===== src/rtl/hazard_unit.sv =====
// -----------------------------------------------------------------------------
// hazard_unit
//
// Hazard detection and forwarding controller for a 5-stage (F/D/E/M/W)
// pipeline. It works on the Tuse/Tnew principle:
//   - Tuse is how many cycles the D-stage instruction has before it needs an
//     operand.
//   - Tnew is how many cycles an in-flight instruction has before its result
//     exists.
//
// The block keeps a small record {a1, a2, a3, tnew} for the instructions in
// E, M and W. From those records it derives:
//   - the D-stage stall / E-bubble controls;
//   - the operand forwarding selects for the D, E and M stages.
//
// An optional multiply/divide busy tracker holds back instructions that use
// HI/LO or the MD unit while a mult/div is still running.
//
// Optional feature macro: HAZARD_MD_EN
//   Defined  : the MD down-counter and the md_use stall are built.
//   Undefined: the md_* inputs are ignored and md_busy is tied low.
//
// Ports
//   clk, reset             clock, synchronous active-high reset
//   rs_d, rt_d             D-stage source register addresses
//   tuse_rs_d, tuse_rt_d   cycles until the operand is consumed
//                          (all-ones = operand not read)
//   a3_d, tnew_d           D-stage destination (0 = no write) and its Tnew
//   md_start_d, md_div_d   D instruction starts a mult (div=0) or div (div=1)
//   md_use_d               D instruction touches HI/LO or the MD unit
//   stall                  D stage held
//   en_pc, en_d            PC / D-register write enables (= !stall)
//   clr_e                  bubble into E (= stall)
//   fwd_rs_d, fwd_rt_d     D operand source: 0 regfile, 1 E, 2 M, 3 W
//   fwd_rs_e, fwd_rt_e     E operand source: 0 pipeline reg, 2 M, 3 W
//   fwd_rt_m               M store-data source: 0 pipeline reg, 3 W
//   md_busy                MD unit running
// -----------------------------------------------------------------------------
module hazard_unit #(
  parameter int REG_AW      = 5,
  parameter int TNEW_W      = 2,
  parameter int MULT_CYCLES = 5,
  parameter int DIV_CYCLES  = 10
) (
  input  logic              clk,
  input  logic              reset,
  input  logic [REG_AW-1:0] rs_d,
  input  logic [REG_AW-1:0] rt_d,
  input  logic [TNEW_W-1:0] tuse_rs_d,
  input  logic [TNEW_W-1:0] tuse_rt_d,
  input  logic [REG_AW-1:0] a3_d,
  input  logic [TNEW_W-1:0] tnew_d,
  input  logic              md_start_d,
  input  logic              md_div_d,
  input  logic              md_use_d,
  output logic              stall,
  output logic              en_pc,
  output logic              en_d,
  output logic              clr_e,
  output logic [1:0]        fwd_rs_d,
  output logic [1:0]        fwd_rt_d,
  output logic [1:0]        fwd_rs_e,
  output logic [1:0]        fwd_rt_e,
  output logic [1:0]        fwd_rt_m,
  output logic              md_busy
);

  typedef struct packed {
    logic [REG_AW-1:0] a1;
    logic [REG_AW-1:0] a2;
    logic [REG_AW-1:0] a3;
    logic [TNEW_W-1:0] tnew;
  } stage_rec_t;

  localparam logic [TNEW_W-1:0] TUSE_NONE = '1;

  stage_rec_t e_q, m_q, w_q;
  stage_rec_t e_d, m_d, w_d;
  logic       hz_stall;
  logic       md_stall;

  // Remaining Tnew after one more stage of travel, floored at zero.
  function automatic logic [TNEW_W-1:0] age_tnew(input logic [TNEW_W-1:0] t);
    return (t == '0) ? '0 : t - TNEW_W'(1);
  endfunction

  // An operand must wait if a producer in E or M will not have its result
  // ready by the time the operand is consumed. A producer in W always has
  // its result by now, so W is never checked.
  function automatic logic operand_stall(input logic [REG_AW-1:0] addr,
                                         input logic [TNEW_W-1:0] tuse,
                                         input stage_rec_t        e,
                                         input stage_rec_t        m);
    logic reads;
    reads = (tuse != TUSE_NONE) && (addr != '0);
    return reads && (((addr == e.a3) && (e.tnew > tuse)) ||
                     ((addr == m.a3) && (m.tnew > tuse)));
  endfunction

  // A stage can supply a value once its result exists; $0 never forwards.
  function automatic logic src_ready(input logic [REG_AW-1:0] addr,
                                     input stage_rec_t        s);
    return (addr != '0) && (s.a3 == addr) && (s.tnew == '0);
  endfunction

  always_comb begin
    hz_stall = operand_stall(rs_d, tuse_rs_d, e_q, m_q) |
               operand_stall(rt_d, tuse_rt_d, e_q, m_q);
  end

  always_comb begin
    stall = hz_stall | md_stall;
    en_pc = ~stall;
    en_d  = ~stall;
    clr_e = stall;
  end

  // Youngest eligible producer wins: E over M over W.
  always_comb begin
    fwd_rs_d = 2'd0;
    if      (src_ready(rs_d, e_q)) fwd_rs_d = 2'd1;
    else if (src_ready(rs_d, m_q)) fwd_rs_d = 2'd2;
    else if (src_ready(rs_d, w_q)) fwd_rs_d = 2'd3;

    fwd_rt_d = 2'd0;
    if      (src_ready(rt_d, e_q)) fwd_rt_d = 2'd1;
    else if (src_ready(rt_d, m_q)) fwd_rt_d = 2'd2;
    else if (src_ready(rt_d, w_q)) fwd_rt_d = 2'd3;

    fwd_rs_e = 2'd0;
    if      (src_ready(e_q.a1, m_q)) fwd_rs_e = 2'd2;
    else if (src_ready(e_q.a1, w_q)) fwd_rs_e = 2'd3;

    fwd_rt_e = 2'd0;
    if      (src_ready(e_q.a2, m_q)) fwd_rt_e = 2'd2;
    else if (src_ready(e_q.a2, w_q)) fwd_rt_e = 2'd3;

    fwd_rt_m = 2'd0;
    if (src_ready(m_q.a2, w_q)) fwd_rt_m = 2'd3;
  end

  // A held D instruction enters E as an all-zero bubble. M and W always
  // advance, so a stall only ever delays the D instruction itself.
  always_comb begin
    e_d = '0;
    if (!stall) begin
      e_d.a1   = rs_d;
      e_d.a2   = rt_d;
      e_d.a3   = a3_d;
      e_d.tnew = tnew_d;
    end
    m_d      = e_q;
    m_d.tnew = age_tnew(e_q.tnew);
    w_d      = m_q;
    w_d.tnew = age_tnew(m_q.tnew);
  end

  always_ff @(posedge clk) begin
    if (reset) begin
      e_q <= '0;
      m_q <= '0;
      w_q <= '0;
    end else begin
      e_q <= e_d;
      m_q <= m_d;
      w_q <= w_d;
    end
  end

  // W source addresses have no consumer past W.
  logic unused_rec;
  assign unused_rec = ^{w_q.a1, w_q.a2};

`ifdef HAZARD_MD_EN
  localparam logic [15:0] MULT_LOAD = 16'(MULT_CYCLES);
  localparam logic [15:0] DIV_LOAD  = 16'(DIV_CYCLES);

  logic        e_md_start_q;
  logic        e_md_div_q;
  logic [15:0] md_cnt_q;
  logic [15:0] md_cnt_d;

  always_comb begin
    if (e_md_start_q)            md_cnt_d = e_md_div_q ? DIV_LOAD : MULT_LOAD;
    else if (md_cnt_q != 16'd0)  md_cnt_d = md_cnt_q - 16'd1;
    else                         md_cnt_d = 16'd0;
  end

  // The unit counts as busy from the cycle the mult/div sits in E, before
  // the counter has been loaded.
  always_comb begin
    md_busy  = (md_cnt_q != 16'd0) | e_md_start_q;
    md_stall = md_use_d & md_busy;
  end

  always_ff @(posedge clk) begin
    if (reset) begin
      e_md_start_q <= 1'b0;
      e_md_div_q   <= 1'b0;
      md_cnt_q     <= 16'd0;
    end else begin
      e_md_start_q <= md_start_d & ~stall;
      e_md_div_q   <= md_div_d & ~stall;
      md_cnt_q     <= md_cnt_d;
    end
  end
`else
  always_comb begin
    md_busy  = 1'b0;
    md_stall = 1'b0;
  end

  logic unused_md;
  assign unused_md = ^{md_start_d, md_div_d, md_use_d,
                       32'(MULT_CYCLES), 32'(DIV_CYCLES)};
`endif

endmodule


===== config.mk =====
export PLATFORM = asap7
export DESIGN_NAME = hazard_unit
export DESIGN_NICKNAME = d
export VERILOG_FILES = /design/src/rtl/hazard_unit.sv
export SDC_FILE = /design/constraint.sdc
export NUM_CORES = 1
export LEC_CHECK = 0
export ABC_CLOCK_PERIOD_IN_PS = 365
export BUFFER_PORTS_ARGS = -buffer_cell BUFx4_ASAP7_75t_R
export CAP_MARGIN = 0
export CORE_UTILIZATION = 30
export CORNER = TC
export CTS_CLUSTER_DIAMETER = 8
export DETAILED_ROUTE_END_ITERATION = 6
export GPL_TIMING_DRIVEN = 0
export PLACE_DENSITY = 0.56
export SLEW_MARGIN = 20
export SYNTH_ARGS = -nofsm -noshare
export SYNTH_HDL_FRONTEND = slang
export SYNTH_SLANG_ARGS = --single-unit

===== constraint.sdc =====
# times in ps, capacitances in fF
create_clock -name clk -period 365 [get_ports clk]
set_clock_uncertainty 20 [all_clocks]
set_input_delay 18.25 -clock clk [delete_from_list [all_inputs] [get_ports clk]]
set_output_delay 18.25 -clock clk [all_outputs]
set_load 2 [all_outputs]

## After elaboration in Yosys (flattened, before gate mapping)

Index checks and enable logic that the tools add are counted.

- Bitwise operators: 2
- Eq/ne operators: 17
- Add/sub/neg operators: 2
- Multiplexer cells: 11
- Reductions and logical operators: 43
- Magnitude comparators: 4

Operators by type and width:

| cell | number |
|---|---|
| $eq A5 B5 Y1 | 15 |
| $logic_and A1 B1 Y1 | 30 |
| $reduce_bool A5 Y1 | 5 |
| $mux W2 | 11 |
| $gt A2 B2 Y1 | 4 |
| $logic_not A2 Y1 | 3 |
| $reduce_or A2 Y1 | 3 |
| $ne A2 B2 Y1 const B | 2 |
| $sub A2 B1 Y2 const B | 2 |
| $logic_or A1 B1 Y1 | 2 |
| $not A1 Y1 | 1 |
| $or A1 B1 Y1 | 1 |

- Output and inout bits: 15
- Bits in registers: 36

## Depth between registers and ports, before layout

- Depth in word-level cells: 6
- Mapped depth: 9

## Worst setup path before layout

Ideal clock, no wire load.

- Path kind: register to output
- From: reg m_q[2] (netlist bit)
- To: out stall
- Data arrival time: 270.0 ps
- Buffers on the path: 3
- Required time: 326.8 ps
- Cell stages (with the launch flop): 9
- Setup slack: 56.8 ps
- Cell sequence: DFFHQNx1 > XOR2x2 > AND5x1 > NAND3x1 > AND4x1 > BUFx6f > BUFx12f > INVx1 > BUFx2

- Longest elaborated chain between the ends: 5
- Elaborated cells on any way between the ends: 9

RTL lines:

| what | RTL line | RTL |
|---|---|---|
| start, declared | 77 | `stage_rec_t e_q, m_q, w_q;` |
| start signal, assigned | 165 | `m_q <= m_d;` |
| $eq A5 B5 Y1 | 97 | `((addr == m.a3) && (m.tnew > tuse)));` |
| $logic_and A1 B1 Y1 | 97 |  |
| $logic_or A1 B1 Y1 | 96 | `return reads && (((addr == e.a3) && (e.tnew > tuse)) \|\|` |
| $logic_and A1 B1 Y1 | 96 |  |
| $or A1 B1 Y1 * | 107 | `hz_stall = operand_stall(rs_d, tuse_rs_d, e_q, m_q) \|` |
| end, declared | 56 | `output logic stall,` |

Mark *: on every way between the ends. The rest lies on a longest branch, timed or not.

## Final worst setup path

- From: reg m_q[5] (netlist bit)
- To: out en_d

- Longest elaborated chain between the ends: 6
- Elaborated cells on any way between the ends: 10

RTL lines:

| what | RTL line | RTL |
|---|---|---|
| $eq A5 B5 Y1 | 97 |  |
| $logic_and A1 B1 Y1 | 97 |  |
| $logic_or A1 B1 Y1 | 96 |  |
| $logic_and A1 B1 Y1 | 96 |  |
| $or A1 B1 Y1 * | 107 |  |
| $not A1 Y1 * | 114 | `en_d = ~stall;` |
| end, declared | 58 | `output logic en_d,` |

Marked as above.

==> flow_results.xml <==
<?xml version="1.0" encoding="UTF-8"?>
<metrics>
  <group name="clocking">
    <metric name="cts_tree" unit="">built</metric>
    <metric name="cts_buffers" unit="">5</metric>
    <metric name="clk-insertion-delay-late" unit="ps">54</metric>
    <metric name="clock_path_buffers" unit="">2</metric>
    <metric name="root_buffer" unit="">BUFx2_ASAP7_75t_R</metric>
    <metric name="clk_pin_slew_worst_paths" unit="ps">38</metric>
    <metric name="clock_sink_count" unit="">36</metric>
    <metric name="ctsHtreeMaxLevel" unit="">2</metric>
  </group>
  <group name="pwr">
    <metric name="total_chip_power" unit="uW">300</metric>
    <metric name="power.ir.vdd_worst" unit="mV">1.93</metric>
    <metric name="p_clk_share" unit="%">31.7</metric>
    <metric name="seq_power_share" unit="%">42.1</metric>
    <metric name="comb_power_share" unit="%">26.2</metric>
    <metric name="cell_internal_pwr" unit="uW">223</metric>
    <metric name="p_sw" unit="uW">77.0</metric>
    <metric name="p_leak" unit="nW">38.0</metric>
    <metric name="power.density" unit="mW/mm^2">7100</metric>
    <metric name="p_sw_share" unit="%">25.7</metric>
  </group>
  <group name="critical_path">
    <metric name="arrival" unit="ps">317</metric>
    <metric name="crit_required" unit="ps">327</metric>
    <metric name="crit_path_capture_type" unit="">primary output</metric>
    <metric name="cp_max_fo" unit="">4</metric>
    <metric name="critical_path.startpoint_type" unit="">flop</metric>
    <metric name="worst-r2r-cell-count" unit="">9</metric>
    <metric name="setup.reg_to_reg.worst_slack" unit="ps">20</metric>
    <metric name="worst_r2r_endpoint" unit="">e_q[6]</metric>
    <metric name="timing.rr.start" unit="">m_q[2]</metric>
    <metric name="crit_type" unit="">flop to primary output</metric>
  </group>
  <group name="layout">
    <metric name="layout.cells.most_common_list" unit="">62 x BUFx2_ASAP7_75t_R, 41 x XOR2x2_ASAP7_75t_R, 34 x BUFx4_ASAP7_75t_R</metric>
    <metric name="final_layout_size_suffix_gt1_share" unit="%">61.4</metric>
    <metric name="layout_commonest_cell" unit="">BUFx2_ASAP7_75t_R</metric>
    <metric name="fin_nets" unit="">341</metric>
    <metric name="antenna-diode-count" unit="">0</metric>
    <metric name="layout-area-overhead-vs-synth" unit="%">37.5</metric>
  </group>
  <group name="grt">
    <metric name="vias_in_the_first_global_route" unit="">2269</metric>
    <metric name="maximum_number_of_pins_on_one_net_before_global_route_repair" unit="">13</metric>
    <metric name="grtUsageTotal" unit="%">5.82</metric>
    <metric name="grt_first_pass_wirelength" unit="mm">1.08</metric>
    <metric name="grt.overflow.total" unit="">0</metric>
  </group>
  <group name="timing">
    <metric name="fmax" unit="GHz">2.81</metric>
    <metric name="tightest_pin_transition" unit="ps">74.1</metric>
    <metric name="timing.final.max_slew_violations" unit="">0</metric>
    <metric name="max_slew_headroom" unit="%">76.8</metric>
    <metric name="setup_viol_count_final" unit="">0</metric>
    <metric name="fin_setup_tns" unit="ps">0</metric>
    <metric name="share_of_the_clock_period_used_by_the_worst_path_after_layout" unit="%">97.4</metric>
    <metric name="timing.final.crit_period" unit="ps">355</metric>
    <metric name="rsz_0062_raised_after_global_routing" unit="">no</metric>
    <metric name="timing.final.hold_violations" unit="">0</metric>
    <metric name="hold-worst-slack" unit="ps">1.98</metric>
    <metric name="worst_slack" unit="ps">9.56</metric>
  </group>
  <group name="drt">
    <metric name="vias" unit="">2281</metric>
    <metric name="antenna_violating_nets_post_route" unit="">0</metric>
    <metric name="detailedRoute.firstIterationViolations" unit="">71</metric>
    <metric name="route.detailed.wl_per_inst" unit="microns">1.71</metric>
    <metric name="detailedRoute.firstPassIterationCount" unit="">2</metric>
    <metric name="vias_per_cell" unit="">5.85</metric>
    <metric name="route.final.wire_length" unit="microns">665</metric>
    <metric name="drc_errors" unit="">0</metric>
  </group>
  <group name="floorplanning">
    <metric name="initial_standard_cell_utilization_of_the_core" unit="%">30.6</metric>
    <metric name="die_height" unit="microns">12.1</metric>
    <metric name="die_area" unit="sq um">147</metric>
    <metric name="rows" unit="">37</metric>
    <metric name="placeableCoreArea" unit="sq um">100</metric>
    <metric name="die_x" unit="microns">12.1</metric>
    <metric name="boundaryPins" unit="">41</metric>
  </group>
  <group name="synth">
    <metric name="yosysTopAreaCell" unit="">DFFHQNx1_ASAP7_75t_R</metric>
    <metric name="synth-main-ff-cell" unit="">DFFHQNx1_ASAP7_75t_R</metric>
    <metric name="share_of_the_synthesized_area_in_compound_gates_ao_oa_aoi_oai" unit="%">5.08</metric>
    <metric name="synthesis.nets" unit="">241</metric>
    <metric name="ys_async_sr_fraction" unit="%">0</metric>
    <metric name="synth_area_leaders" unit="">DFFHQNx1_ASAP7_75t_R 34%, XOR2x2_ASAP7_75t_R 21%, NOR2x1_ASAP7_75t_R 6.0%</metric>
    <metric name="synth_comb_area_leader" unit="">simple AND/OR/NAND/NOR gates</metric>
    <metric name="synthDistinctLibCells" unit="">31</metric>
    <metric name="ys_ff_latch" unit="">36</metric>
    <metric name="synth_xor_xnor_area_share" unit="%">25.6</metric>
    <metric name="fraction_of_the_mapped_netlist_area_in_simple_logic_gates" unit="%">27.2</metric>
    <metric name="synth.cell_area" unit="sq um">30.7</metric>
    <metric name="synthesis.area_per_instance" unit="sq um">0.143</metric>
    <metric name="syn_inst" unit="">215</metric>
    <metric name="synth_top_area_share" unit="%">34.2</metric>
    <metric name="synth.yosys.seq_area_share" unit="%">34.2</metric>
    <metric name="yosys_warnings" unit="">1</metric>
    <metric name="adder_cell_share_of_the_synthesized_area" unit="%">1.71</metric>
  </group>
  <group name="hold_path">
    <metric name="hold_path_depth" unit="">4</metric>
    <metric name="min_to" unit="">e_q[10]</metric>
    <metric name="hp-class" unit="">primary input to flop</metric>
    <metric name="worstHoldStart" unit="">rt_d[3]</metric>
  </group>
  <group name="placed_design">
    <metric name="detailed_place_hpwl" unit="microns">468</metric>
    <metric name="pre_cts_slack" unit="ps">24.9</metric>
    <metric name="gp_congestion" unit="">0.542</metric>
    <metric name="port-buffer-count" unit="">35</metric>
  </group>
  <group name="job">
    <metric name="cap_violations" unit="">0</metric>
  </group>
  <group name="run_status">
    <metric name="status" unit="">finished, final reports clean</metric>
  </group>
</metrics>
## how the worst max path moves through the flow
stage               startpoint      to  slack, ps  depth (start not counted)
global route            m_q[2]   stall          2                          8
floorplan               m_q[2]   stall         57                          8
finish                  m_q[5]    en_d         10                          7
detailed placement      m_q[5]   stall         25                          9
CTS                     m_q[3]  e_q[0]          4                         10
global placement        m_q[2]   stall         26                          9
## critical path: stages, from the launching register on
cell and delay [ps]:
DFFHQNx2_ASAP7_75t_R 75, XOR2x2_ASAP7_75t_R 42, AND5x2_ASAP7_75t_R 46, NAND3x1_ASAP7_75t_R 13, AND4x1_ASAP7_75t_R 20, BUFx6f_ASAP7_75t_R 20, BUFx3_ASAP7_75t_R 20, BUFx4_ASAP7_75t_R 27
## flip-flops by register name, summed over array words and instances, names as in the netlist
name  count
e_q      17
w_q       7
m_q      12
## through the flow
stage,utilization [%],instances,area [sq um]
after global placement,36.3,324,36.5
final,42.1,390,42.3
after detailed placement,36.3,324,36.5
after global routing,42.1,390,42.3
after CTS,42.0,389,42.1
after floorplan,-,215,30.7
## area by class of cell
type	count	area (sq um)
fill	501	58.1
tap	74	2.16
multi-input combinational	150	18.6
buffer	13	1.02
sequential	36	10.6
clock inverter	1	0.0729
timing repair buffer	94	8.09
tie	1	0.0437
clock buffer	7	1.01
inverter	14	0.642
## power by group through the flow
| stage | clock, mW | combinational (mW) | sequential, mW |
|---|---|---|---|
| 2_1_floorplan | 0 | 0.0489 | 0.131 |
| 3_3_place_gp | 0 | 0.0664 | 0.132 |
| 3_5_place_dp | 0 | 0.0668 | 0.132 |
| 4_1_cts | 0.0954 | 0.0782 | 0.126 |
| 5_1_grt | 0.0992 | 0.0819 | 0.127 |
| 6_report | 0.0953 | 0.0785 | 0.126 |
## synthesized netlist by cell type (2+ instances only)
cell type             count
AND2x2_ASAP7_75t_R        3
AND3x1_ASAP7_75t_R       16
AND3x2_ASAP7_75t_R        8
AND4x1_ASAP7_75t_R        8
AND5x1_ASAP7_75t_R        5
BUFx2_ASAP7_75t_R        12
DFFHQNx1_ASAP7_75t_R     36
INVx1_ASAP7_75t_R        14
MAJx2_ASAP7_75t_R         4
NAND2x1_ASAP7_75t_R       6
NAND3x1_ASAP7_75t_R       5
NOR2x1_ASAP7_75t_R       21
OA211x2_ASAP7_75t_R       2
OA21x2_ASAP7_75t_R        4
OR3x1_ASAP7_75t_R         3
OR4x1_ASAP7_75t_R         5
OR5x1_ASAP7_75t_R         2
XNOR2x2_ASAP7_75t_R       8
XOR2x2_ASAP7_75t_R       41
## logic make-up (layout without fill, tap and decap cells)
kind of cell	Yosys count	count (layout)
XOR/XNOR	49	49
flip-flops	36	36
AND/OR/NAND/NOR	84	84
adder cells (fa/ha/maj)	4	4
other	1	1
buffers and inverters	28	129
AO/OA/AOI/OAI	13	13
## routing by layer
metal  vias to the layer above  global-route usage, %  share of wire [%]  wire length, microns
M3                         118                   11.8                 49                   329
M1                         919                      -                  -                     -
M4                          22                   2.07                8.0                    53
M6                           0                      0                  0                     0
M7                           -                      0                  0                     0
M5                           0                   1.22                2.6                    17
M2                        1222                   13.1                 40                   265
## timing repair
action,in CTS,in global routing
setup buffers,13,2
setup endpoints to repair,4,5
gates resized for setup,8,2
pin swaps,10,8
gates cloned,0,0
hold endpoints to repair,24,0
hold buffers,45,0
Power figures use the tool's default switching activity.
